===== src/rtl/axis_frame_aligner_pkg.sv =====
// rtl/axis_frame_aligner_pkg.sv - shared types and sizing helpers for the frame aligner
package axis_frame_aligner_pkg;

  typedef enum logic [1:0] {
    WAIT_SOF,
    PASS,
    PAD
  } aligner_state_t;

  // Pixel counter width; a one-beat frame still needs a 1-bit counter
  function automatic int pix_width(input int width, input int height);
    int total;
    total = width * height;
    return (total <= 1) ? 1 : $clog2(total);
  endfunction

endpackage


===== src/rtl/axis_skid_buffer.sv =====
// rtl/axis_skid_buffer.sv - 2-entry register slice with registered space indication
module axis_skid_buffer #(
  parameter int DW = 26
) (
  input  logic          clk,
  input  logic          rst_n,
  input  logic          wr_en,
  input  logic [DW-1:0] wr_data,
  output logic          ready,
  output logic          out_valid,
  output logic [DW-1:0] out_data,
  input  logic          out_ready
);

  logic [DW-1:0] main_q, skid_q, main_d, skid_d;
  logic          main_v_q, skid_v_q, main_v_d, skid_v_d;
  logic          ready_q;
  logic          rd;

  assign rd = main_v_q && out_ready;

  // Next occupancy: the output slot refills from the skid slot first, then from the write
  always_comb begin
    main_d   = main_q;
    skid_d   = skid_q;
    main_v_d = main_v_q;
    skid_v_d = skid_v_q;
    if (rd) begin
      if (skid_v_q) begin
        main_d = skid_q;
        if (wr_en) skid_d = wr_data;
        else       skid_v_d = 1'b0;
      end else if (wr_en) begin
        main_d = wr_data;
      end else begin
        main_v_d = 1'b0;
      end
    end else if (wr_en) begin
      if (!main_v_q) begin
        main_d   = wr_data;
        main_v_d = 1'b1;
      end else begin
        skid_d   = wr_data;
        skid_v_d = 1'b1;
      end
    end
  end

  // Register both slots; ready is derived from next occupancy so it never depends on out_ready this cycle
  always_ff @(posedge clk or negedge rst_n) begin
    if (!rst_n) begin
      main_q   <= '0;
      skid_q   <= '0;
      main_v_q <= 1'b0;
      skid_v_q <= 1'b0;
      ready_q  <= 1'b0;
    end else begin
      main_q   <= main_d;
      skid_q   <= skid_d;
      main_v_q <= main_v_d;
      skid_v_q <= skid_v_d;
      ready_q  <= !(main_v_d && skid_v_d);
    end
  end

  assign ready     = ready_q;
  assign out_valid = main_v_q;
  assign out_data  = main_q;

endmodule


===== src/rtl/axis_frame_aligner.sv =====
// rtl/axis_frame_aligner.sv - forces every forwarded frame to exactly WIDTH*HEIGHT beats
module axis_frame_aligner
  import axis_frame_aligner_pkg::*;
#(
  parameter int                    WIDTH      = 128,
  parameter int                    HEIGHT     = 100,
  parameter int                    DATA_WIDTH = 24,
  parameter logic [DATA_WIDTH-1:0] PAD_VALUE  = '0
) (
  input  logic                  clk,
  input  logic                  rst_n,
  input  logic [DATA_WIDTH-1:0] s_axis_tdata,
  input  logic                  s_axis_tvalid,
  input  logic                  s_axis_tuser,
  input  logic                  s_axis_tlast,
  output logic                  s_axis_tready,
  output logic [DATA_WIDTH-1:0] m_axis_tdata,
  output logic                  m_axis_tvalid,
  output logic                  m_axis_tuser,
  output logic                  m_axis_tlast,
  input  logic                  m_axis_tready,
  output logic                  early_sof_err,
  output logic                  drop_err,
  output logic [15:0]           frame_cnt
);

  localparam int                TOTAL = WIDTH * HEIGHT;
  localparam int                PIX_W = pix_width(WIDTH, HEIGHT);
  localparam logic [PIX_W-1:0]  LAST  = PIX_W'(TOTAL - 1);

  aligner_state_t        state;
  logic [PIX_W-1:0]      pix;
  logic                  space;
  logic                  s_accept;
  logic                  wr_en;
  logic [DATA_WIDTH-1:0] wr_data;
  logic                  wr_user;
  logic                  wr_last;
  logic [DATA_WIDTH+1:0] m_payload;
  logic                  unused_tlast;

  // Source framing is regenerated from pix, so the incoming end-of-frame marker is not needed
  assign unused_tlast = s_axis_tlast;

  // Accept control and buffer write path; an early SOF in PASS is refused so it survives into the next frame
  always_comb begin
    s_axis_tready = space && (state != PAD) && !(state == PASS && s_axis_tvalid && s_axis_tuser);
    s_accept      = s_axis_tvalid && s_axis_tready;
    wr_en         = 1'b0;
    wr_data       = s_axis_tdata;
    wr_user       = 1'b0;
    wr_last       = 1'b0;
    unique case (state)
      WAIT_SOF: begin
        if (s_accept && s_axis_tuser) begin
          wr_en   = 1'b1;
          wr_user = 1'b1;
          wr_last = (TOTAL == 1);
        end
      end
      PASS: begin
        if (s_accept) begin
          wr_en   = 1'b1;
          wr_last = (pix == LAST);
        end
      end
      PAD: begin
        if (space) begin
          wr_en   = 1'b1;
          wr_data = PAD_VALUE;
          wr_last = (pix == LAST);
        end
      end
      default: ;
    endcase
  end

  // Frame state machine with registered error pulses
  always_ff @(posedge clk or negedge rst_n) begin
    if (!rst_n) begin
      state         <= WAIT_SOF;
      pix           <= '0;
      drop_err      <= 1'b0;
      early_sof_err <= 1'b0;
    end else begin
      drop_err      <= 1'b0;
      early_sof_err <= 1'b0;
      unique case (state)
        WAIT_SOF: begin
          if (s_accept) begin
            if (s_axis_tuser) begin
              if (TOTAL > 1) begin
                state <= PASS;
                pix   <= PIX_W'(1);
              end
            end else begin
              drop_err <= 1'b1;
            end
          end
        end
        PASS: begin
          if (s_accept) begin
            if (pix == LAST) begin
              state <= WAIT_SOF;
              pix   <= '0;
            end else begin
              pix <= pix + PIX_W'(1);
            end
          end else if (s_axis_tvalid && s_axis_tuser) begin
            early_sof_err <= 1'b1;
            state         <= PAD;
          end
        end
        PAD: begin
          if (space) begin
            if (pix == LAST) begin
              state <= WAIT_SOF;
              pix   <= '0;
            end else begin
              pix <= pix + PIX_W'(1);
            end
          end
        end
        default: state <= WAIT_SOF;
      endcase
    end
  end

  // Completed frames are counted when the downstream accepts the last beat
  always_ff @(posedge clk or negedge rst_n) begin
    if (!rst_n) begin
      frame_cnt <= '0;
    end else if (m_axis_tvalid && m_axis_tready && m_axis_tlast) begin
      frame_cnt <= frame_cnt + 16'd1;
    end
  end

  axis_skid_buffer #(
    .DW(DATA_WIDTH + 2)
  ) u_skid (
    .clk      (clk),
    .rst_n    (rst_n),
    .wr_en    (wr_en),
    .wr_data  ({wr_user, wr_last, wr_data}),
    .ready    (space),
    .out_valid(m_axis_tvalid),
    .out_data (m_payload),
    .out_ready(m_axis_tready)
  );

  assign m_axis_tuser = m_payload[DATA_WIDTH+1];
  assign m_axis_tlast = m_payload[DATA_WIDTH];
  assign m_axis_tdata = m_payload[DATA_WIDTH-1:0];

endmodule


===== config.mk =====
export PLATFORM = ihp-sg13g2
export DESIGN_NAME = axis_frame_aligner
export DESIGN_NICKNAME = d
export VERILOG_FILES = /design/src/rtl/axis_frame_aligner_pkg.sv /design/src/rtl/axis_skid_buffer.sv /design/src/rtl/axis_frame_aligner.sv
export SDC_FILE = /design/constraint.sdc
export NUM_CORES = 1
export LEC_CHECK = 0
export BUFFER_PORTS_ARGS = -buffer_cell sg13g2_buf_2
export CORE_ASPECT_RATIO = 0.7
export CORE_UTILIZATION = 51
export CTS_CLUSTER_SIZE = 7
export DETAILED_ROUTE_END_ITERATION = 6
export PLACE_DENSITY = 0.78
export SLEW_MARGIN = 20
export SYNTH_ARGS = -nofsm -noshare
export SYNTH_HDL_FRONTEND = slang
export SYNTH_HIERARCHICAL = 1
export SYNTH_SLANG_ARGS = --single-unit

===== constraint.sdc =====
create_clock -name clk -period 1.25 [get_ports clk]
set_input_delay 0.1875 -clock clk [delete_from_list [all_inputs] [get_ports clk]]
set_output_delay 0.1875 -clock clk [all_outputs]
set_load 0.05 [all_outputs]

==> flow_metrics.tcl, run 1 <==
set metrics [dict create \
    maxSlewHeadroom 0.894 \
    drt_iter0_drc 285 \
    hold_depth 3 \
    grt_pass1_wl_mm 25.6 \
    r2r_start "state[0]" \
    wl_per_cell_um 27.0 \
    multi_input_area_mm2 0.00323 \
    synth_ff_type "dfrbpq_1" \
    grtUsageTotal 0.0861 \
    hold_violations 0 \
    clkSinkCount 89 \
    reg2reg_depth 8 \
    vias 3788 \
    start_util 0.528 \
    grt_max_degree 17 \
    layout_setup_ws_ns 0.0664 \
    num_io_pins 76 \
    critPathRequiredTime_ns 1.43 \
    finalCritPeriodShare 0.947 \
    mostFrequentLayoutCells "88 x buf_2, 84 x dfrbpq_1, 54 x buf_1" \
    hpwl_mm 12.3 \
    post-route-util 0.651 \
    r2r-end "u_skid/skid_q[4]" \
    slew_viol_final 0 \
    design_area_mm2 0.00994 \
    p_per_area_mw_per_mm2 1280 \
    nNetsFinal 628 \
    cp.arrival_ns 1.36 \
    status "finished with violations" \
    dr_wl_metal4_um 788 \
    seq_area_mm2 0.00437 \
    post_layout_nonfiller_instances 603 \
    die_w_um 185 \
    peakVddDrop_v 0.0154 \
    worstHoldPathType "in -> reg" \
    final_common_cell "buf_2" \
    syn_inst 451 \
    hold-path-endpoint "frame_cnt[1]" \
    pre_cts_ws_ns -0.0199 \
    cts_buffers 17 \
    synth_area_mm2 0.00808 \
    ys_warn_count 4 \
    dpl_cell_area_mm2 0.00898 \
    clkTransAtPathRegs_ns 0.03 \
    tightestPinTransition_ns 0.265 \
    n_antenna_cell 0 \
    fin_skew_ns 0.00486 \
    rows 27 \
    cts_root_buffer "buf_8" \
    n_fill_cell 746 \
    drt_pre_antenna_iters 4 \
    cts_buffer_depth 2 \
    drv_fanout 1 \
    period_needed_ns 1.18 \
    finalWirelength_mm 16.3 \
    wl_metal3_mm 7.32 \
    path_class "reg -> reg" \
    syn_to_final_growth_pct 23.1 \
    overflow 0 \
    core_mm2 0.0153 \
    violations "max-fanout violations" \
    synth.net_count 481 \
    htreeDepth 4 \
    drc 0 \
    chipHeight_um 140 \
    clk_latency_ns 0.30 \
    portBuffers 74 \
    drive_above_1_share 0.221 \
    dp.cells 570 \
    crit_fanout 8 \
    cp-start-kind "flop" \
    ys_seq_elements 89 \
    rsz0062_at_grt "true" \
    drtAntennaViolNets 0 \
    antenna_found_initial 0 \
    setup_viol 0 \
    r2r_slack_ns 0.07 \
    syn_avg_cell_area_um2 17.9 \
    worst_hold_slack_ns 0.129 \
    place.gp.congestion 0.489 \
    min_from "m_axis_tready" \
    yosysSeqAreaShare 0.540 \
    grt_pass1_vias 3921 \
    end_kind "flop" \
    metal2_length_mm 8.20 \
    holdBufCountCts 0 \
    tap-cell-count 0 \
    maxCapViolCount 0 \
    vias_per_cell 6.28 \
    dieArea_mm2 0.0260 \
    max_freq_ghz 0.845 \
    yosysUniqueCellTypes 31 \
    cts_tree "built" \
    p_leak_nw 404 \
]
==> logic make-up after synthesis <==
group / Yosys count / share of synthesized area
simple gates: 165 / 0.181
compound gates: 95 / 0.127
flops: 89 / 0.540
buf+inv: 60 / 0.0645
mux: 26 / 0.0584
xor+xnor: 16 / 0.0288
==> synth_stat cells, types with 11 or more instances <==
| cell type | number | area share |
|---|---|---|
| nand2_1 | 16 | 0.014 |
| and2_1 | 31 | 0.035 |
| dfrbpq_1 | 89 | 0.54 |
| inv_1 | 38 | 0.026 |
| o21ai_1 | 52 | 0.058 |
| nand3_1 | 13 | 0.015 |
| or2_1 | 27 | 0.030 |
| nor2_1 | 40 | 0.036 |
| a21oi_1 | 11 | 0.012 |
| xnor2_1 | 13 | 0.023 |
| a221oi_1 | 26 | 0.047 |
| mux2_1 | 26 | 0.058 |
==> report_power, final <==
group	switching (W)	internal, W
clock network	0.000886	0.00193
logic	0.00246	0.00159
registers	0.000512	0.00535
==> how the worst max path moves through the flow <==
stage / cells past startpoint / endpoint / from / slack [ns]
4_1_cts: 5 / s_axis_tready / state[0] / 0.002
3_5_place_dp: 9 / u_skid/out_data[8] / s_axis_tuser / -0.02
3_3_place_gp: 6 / frame_cnt[12] / m_axis_tready / 0.02
6_report: 8 / u_skid/skid_q[4] / state[0] / 0.07
2_1_floorplan: 9 / u_skid/skid_q[10] / state[1] / 0.02
5_1_grt: 5 / pix[12] / pix[2] / -0.02
==> critical path, stage by stage (launching register included) <==
cell	delay, ns
dfrbpq_2	0.21
nand2b_1	0.10
a21oi_1	0.10
a21oi_2	0.06
inv_2	0.05
and3_2	0.17
buf_4	0.12
buf_8	0.09
mux2_1	0.16
==> registers in the layout (all words and copies together) (netlist names) <==
register,flops
pix,14
u_skid/out_data,26
u_skid/skid_q,26
drop_err,1
u_skid/skid_v_q,1
u_skid/ready,1
early_sof_err,1
frame_cnt,16
u_skid/out_valid,1
state,2
==> through the flow <==
stage                     TNS [ns]  total power, W
final                            0          0.0127
after global routing        -0.106          0.0134
after CTS                        0          0.0126
after detailed placement   -0.0880         0.00976
after global placement           0         0.00959
after floorplan                  0         0.00860
==> metal layers <==
| metal | part of all wire | vias to the layer above | global-route usage |
|---|---|---|---|
| Metal5 | 0 | - | 0 |
| Metal4 | 0.048 | 0 | 0.00293 |
| Metal1 | - | 1911 | - |
| Metal3 | 0.45 | 126 | 0.139 |
| Metal2 | 0.50 | 1751 | 0.210 |
==> cell type report <==
class,count,share of cell area
clock buffers,17,0.0754
clock inverters,7,0.00383
multi-input cells,302,0.324
inverters,38,0.0210
flip-flops and latches,89,0.439
repair buffers,150,0.136
==> what timing repair did <==
item,4_1_cts,5_1_grt
setup buffers,0,9
pin swaps,0,5
resized for setup,4,21
setup endpoints to repair,1,66
No activity file was read; power rests on OpenSTA's default activity.
==> inputs of run 2 (changes only) <==
--- a/config.mk
+++ b/config.mk
@@ -7,10 +7,10 @@
 export LEC_CHECK = 0
 export BUFFER_PORTS_ARGS = -buffer_cell sg13g2_buf_2
 export CORE_ASPECT_RATIO = 0.7
-export CORE_UTILIZATION = 51
+export CORE_UTILIZATION = 40
 export CTS_CLUSTER_SIZE = 7
 export DETAILED_ROUTE_END_ITERATION = 6
-export PLACE_DENSITY = 0.78
+export RECOVER_POWER = 50
 export SLEW_MARGIN = 20
 export SYNTH_ARGS = -nofsm -noshare
 export SYNTH_HDL_FRONTEND = slang
==> run 2 against run 1 <==
  * The flow still finishes with violations (max-fanout violations)
  * Power decreased by 0.90%
  * Flip-flop and latch count unchanged
  * Register-to-register slack about the same
  * Critical path type unchanged
  * Largest power group unchanged
==> flow_metrics.tcl, run 2 (synthesis gave the netlist of run 1 again) <==
set metrics [dict create \
    place.gp.congestion 0.482 \
    finalWirelength_mm 16.1 \
    wl_per_cell_um 27.0 \
    hpwl_mm 12.2 \
    core_mm2 0.0199 \
    p_leak_nw 694 \
    finalCritPeriodShare 0.935 \
    post_layout_nonfiller_instances 595 \
    period_needed_ns 1.17 \
    final_common_cell "dfrbpq_1" \
    worstHoldPathType "in -> reg" \
    n_antenna_cell 0 \
    rows 31 \
    dp.cells 567 \
    syn_to_final_growth_pct 22.0 \
    cp-start-kind "flop" \
    fin_skew_ns 0.00616 \
    p_per_area_mw_per_mm2 1280 \
    maxCapViolCount 0 \
    clkSinkCount 89 \
    n_fill_cell 1132 \
    cts_buffers 17 \
    drt_iter0_drc 230 \
    grt_max_degree 17 \
    drtAntennaViolNets 0 \
    path_class "reg -> reg" \
    chipHeight_um 154 \
    status "finished with violations" \
    grt_pass1_vias 3911 \
    crit_buf_inv 3 \
    dpl_cell_area_mm2 0.00902 \
    drt_pre_antenna_iters 4 \
    top_layer "Metal4" \
    antenna_found_initial 0 \
    wl_metal3_mm 7.39 \
    overflow 0 \
    grt_pass1_wl_mm 26.0 \
    start_util 0.407 \
    violations "max-fanout violations" \
    critPathRequiredTime_ns 1.42 \
    post-route-util 0.496 \
    crit_fanout 8 \
    design_area_mm2 0.00985 \
    path_delay_family "simple AND/OR/NAND/NOR gates" \
    setup_viol 0 \
    vias 3621 \
    hold_violations 0 \
    num_io_pins 76 \
    grtUsageTotal 0.0715 \
    cp.arrival_ns 1.34 \
    drive_above_1_share 0.182 \
    critPathMostFrequentCell "buf_8" \
    nNetsFinal 620 \
    drc 0 \
    peakVddDrop_v 0.0258 \
    portBuffers 74 \
    cpPeakStageDelay_ns 0.21 \
    cts_buffer_depth 2 \
    cts_tree "built" \
    clkTransAtPathRegs_ns 0.03 \
    slew_viol_final 0 \
    mostFrequentLayoutCells "85 x dfrbpq_1, 67 x buf_1, 66 x buf_2" \
    vias_per_cell 6.09 \
    htreeDepth 4 \
    clk_latency_ns 0.30 \
    critPathSlowestCell "dfrbpq_2" \
    cts_root_buffer "buf_8" \
    end_kind "flop" \
    max_freq_ghz 0.855 \
    die_w_um 205 \
    tightestPinTransition_ns 0.252 \
    dr_wl_metal4_um 344 \
    maxSlewHeadroom 0.899 \
    drv_fanout 1 \
    metal2_length_mm 8.36 \
    tap-cell-count 0 \
    dieArea_mm2 0.0315 \
    crit_chain "nand2b_1 > nor2_1 > a21oi_2 > inv_2 > and3_1 > buf_8 > buf_8 > mux2_1" \
]
[run 2: final cells by class]
cell class,instances,area [um^2],area share
inverters,38,209,0.0212
repair buffers,142,1270,0.129
multi-input cells,302,3220,0.327
flip-flops and latches,89,4370,0.443
clock inverters,7,38.1,0.00387
clock buffers,17,749,0.0761
[run 2: through the flow]
stage	total power [W]	worst slack, ns	TNS (ns)	hold WS [ns]
4_1_cts	0.0127	0.0435	0	0.114
5_1_grt	0.0133	-0.00111	-0.00111	0.124
3_5_place_dp	0.00982	-0.0555	-0.130	0.272
2_1_floorplan	0.00860	0.0179	0	0.272
3_3_place_gp	0.00966	-0.0296	-0.0828	0.270
6_report	0.0126	0.0809	0	0.125
[run 2: power breakdown]
group / internal, W / switching (W)
sequential: 0.00535 / 0.000484
combinational: 0.00153 / 0.00243
clock: 0.00193 / 0.000899
[run 2: worst paths after layout]
kind | cells after the start | to | slack [ns] | start
max reg2reg | 8 | u_skid/skid_q[2] | 0.08 | state[0]
max in group asynchronous | 3 | u_skid/skid_q[23] | 0.48 | rst_n
min | 4 | state[0] | 0.12 | s_axis_tuser
max | 8 | u_skid/skid_q[2] | 0.08 | state[0]
min in group asynchronous | 1 | pix[6] | 0.17 | rst_n
min reg2reg | 1 | frame_cnt[15] | 0.28 | frame_cnt[15]
[run 2: worst register-to-register path: stages (launching register included)]
cell and delay, ns:
dfrbpq_2 0.21, nand2b_1 0.08, nor2_1 0.09, a21oi_2 0.08
inv_2 0.05, and3_1 0.17, buf_8 0.11, buf_8 0.09
mux2_1 0.17
[run 2: what timing repair did]
action                     CTS  global route
resized for setup            3             9
setup buffers                1             3
hold buffers                 0             0
pin swaps                    1             6
setup endpoints to repair    2            50
[run 2: routing by layer]
metal / track usage / up-vias
Metal5: 0 / -
Metal4: 0.00185 / 0
Metal3: 0.115 / 57
Metal2: 0.175 / 1652
Metal1: - / 1912
==> inputs of run 3 (changes only) <==
--- a/config.mk
+++ b/config.mk
@@ -8,9 +8,9 @@
 export BUFFER_PORTS_ARGS = -buffer_cell sg13g2_buf_2
 export CORE_ASPECT_RATIO = 0.7
 export CORE_UTILIZATION = 40
-export CTS_CLUSTER_SIZE = 7
 export DETAILED_ROUTE_END_ITERATION = 6
 export RECOVER_POWER = 50
+export REMOVE_ABC_BUFFERS = 1
 export SLEW_MARGIN = 20
 export SYNTH_ARGS = -nofsm -noshare
 export SYNTH_HDL_FRONTEND = slang
==> run 3 against run 2 <==
  * The flow still finishes with violations (max-fanout violations)
  * Cell count rose by 1.3%
  * Sequential power is essentially flat
  * Register-to-register slack barely moved
  * Largest cell class unchanged
  * Largest power group unchanged
  * Highest routed layer unchanged
==> flow_metrics.tcl, run 3 (synthesis gave the netlist of run 1 again) <==
set metrics [dict create \
    cts_buffers 17 \
    n_fill_cell 1133 \
    chipHeight_um 154 \
    clk_latency_ns 0.30 \
    cp-start-kind "flop" \
    die_w_um 205 \
    setup_viol 0 \
    path_class "reg -> out" \
    rsz0062_at_grt "false" \
    max_freq_ghz 0.857 \
    dpl_cell_area_mm2 0.00912 \
    cts_root_buffer "buf_8" \
    status "finished with violations" \
    min_from "s_axis_tuser" \
    start_util 0.407 \
    finalWirelength_mm 16.2 \
    vias_per_cell 6.18 \
    clkSinkCount 89 \
    tightestPinTransition_ns 0.244 \
    rows 31 \
    grt_max_degree 17 \
    drt_iter0_drc 248 \
    drc 0 \
    layout_setup_ws_ns 0.0831 \
    final_common_cell "dfrbpq_1" \
    hpwl_mm 12.2 \
    tap-cell-count 0 \
    end_kind "output pin" \
    dieArea_mm2 0.0315 \
    multi_input_area_mm2 0.00321 \
    grtUsageTotal 0.0711 \
    maxCapViolCount 0 \
    drtAntennaViolNets 0 \
    finalCritPeriodShare 0.934 \
    slew_viol_final 0 \
    r2r-end "frame_cnt[8]" \
    grt_pass1_wl_mm 25.7 \
    nNetsFinal 628 \
    r2r_start "u_skid/out_data[24]" \
    period_needed_ns 1.17 \
    hold_violations 0 \
    cts_buffer_depth 2 \
    pre_cts_ws_ns -0.0122 \
    cp-startpoint "state[1]" \
    peakVddDrop_v 0.0112 \
    clkTransAtPathRegs_ns 0.03 \
    cts_tree "built" \
    seq_area_mm2 0.00436 \
    num_io_pins 76 \
    reg2reg_depth 6 \
    drt_pre_antenna_iters 4 \
    core_mm2 0.0199 \
    holdBufCountCts 0 \
    drive_above_1_share 0.184 \
    violations "max-fanout violations" \
    place.gp.congestion 0.504 \
    wl_per_cell_um 26.8 \
    maxSlewHeadroom 0.903 \
    drv_fanout 1 \
    portBuffers 74 \
    worstHoldPathType "in -> reg" \
    critPathCapture "s_axis_tready" \
    n_antenna_cell 0 \
    mostFrequentLayoutCells "88 x dfrbpq_1, 69 x buf_2, 68 x buf_1" \
    grt_pass1_vias 3898 \
    htreeDepth 4 \
    p_leak_nw 686 \
    p_per_area_mw_per_mm2 1280 \
    vias 3724 \
    design_area_mm2 0.00995 \
    cp.arrival_ns 0.98 \
    critPathRequiredTime_ns 1.06 \
    overflow 0 \
    antenna_found_initial 0 \
    syn_to_final_growth_pct 23.3 \
    crit_fanout 3 \
    fin_skew_ns 0.00806 \
    r2r_slack_ns 0.09 \
]
-- run 3: changes by cell type in the layout (fill, tap and decap cells not counted) --
| cell | previous run | this run |
|---|---|---|
| a21o_1 | 2 | 3 |
| a21o_2 | 1 | 0 |
| and3_1 | 3 | 2 |
| and3_2 | 0 | 1 |
| buf_1 | 67 | 68 |
| buf_16 | 16 | 17 |
| buf_2 | 66 | 69 |
| buf_4 | 3 | 7 |
| buf_8 | 7 | 6 |
| dfrbpq_1 | 85 | 88 |
| dfrbpq_2 | 4 | 1 |
| nand2_1 | 15 | 16 |
| nand2_2 | 2 | 1 |
-- run 3: power breakdown --
group / switching, W / internal, W
clock network: 0.000913 / 0.00193
logic: 0.00248 / 0.00163
registers: 0.000479 / 0.00534
total: 0.00387 / 0.00890
-- run 3: worst min-delay path by stage --
stage,to,slack (ns),depth (start not counted)
floorplan,u_skid/out_data[25],0.27,1
global placement,frame_cnt[15],0.28,1
detailed placement,frame_cnt[15],0.28,1
CTS,state[0],0.12,4
global route,u_skid/out_data[5],0.12,4
finish,state[0],0.14,4
-- run 3: cell type report --
cell class,instances,share of cell area
clock buffer,17,0.0753
clock inverter,7,0.00383
inverter,38,0.0210
multi-input combinational,302,0.323
sequential,89,0.438
timing repair buffer,150,0.139
-- run 3: layer usage --
metal   GRT usage  wire length, um
Metal5          0                0
Metal4          0              316
Metal3      0.121             7940
Metal2      0.168             7940
-- run 3: critical path, cell delays in order (launching register included) --
cell and delay (ns):
dfrbpq_1 0.19, nand2b_1 0.09, buf_1 0.10, nor2_1 0.07, nor3_2 0.10, buf_4 0.14
-- run 3: through the flow --
step | hold WS (ns) | power, W | utilization | instances | TNS, ns
2_1_floorplan | 0.270 | 0.00830 | - | 429 | -26.58
3_3_place_gp | 0.276 | 0.00977 | 0.460 | 576 | 0
3_5_place_dp | 0.283 | 0.00991 | 0.460 | 576 | -0.0955
4_1_cts | 0.119 | 0.0128 | 0.500 | 600 | 0
5_1_grt | 0.118 | 0.0134 | 0.501 | 603 | 0
6_report | 0.137 | 0.0128 | 0.501 | 603 | 0
-- run 3: repair_timing --
action,CTS,global route
setup buffers,0,3
gates cloned,0,0
endpoints found under the setup margin,2,52
hold endpoints to repair,0,0
gates resized for setup,5,13
pin swaps,0,2
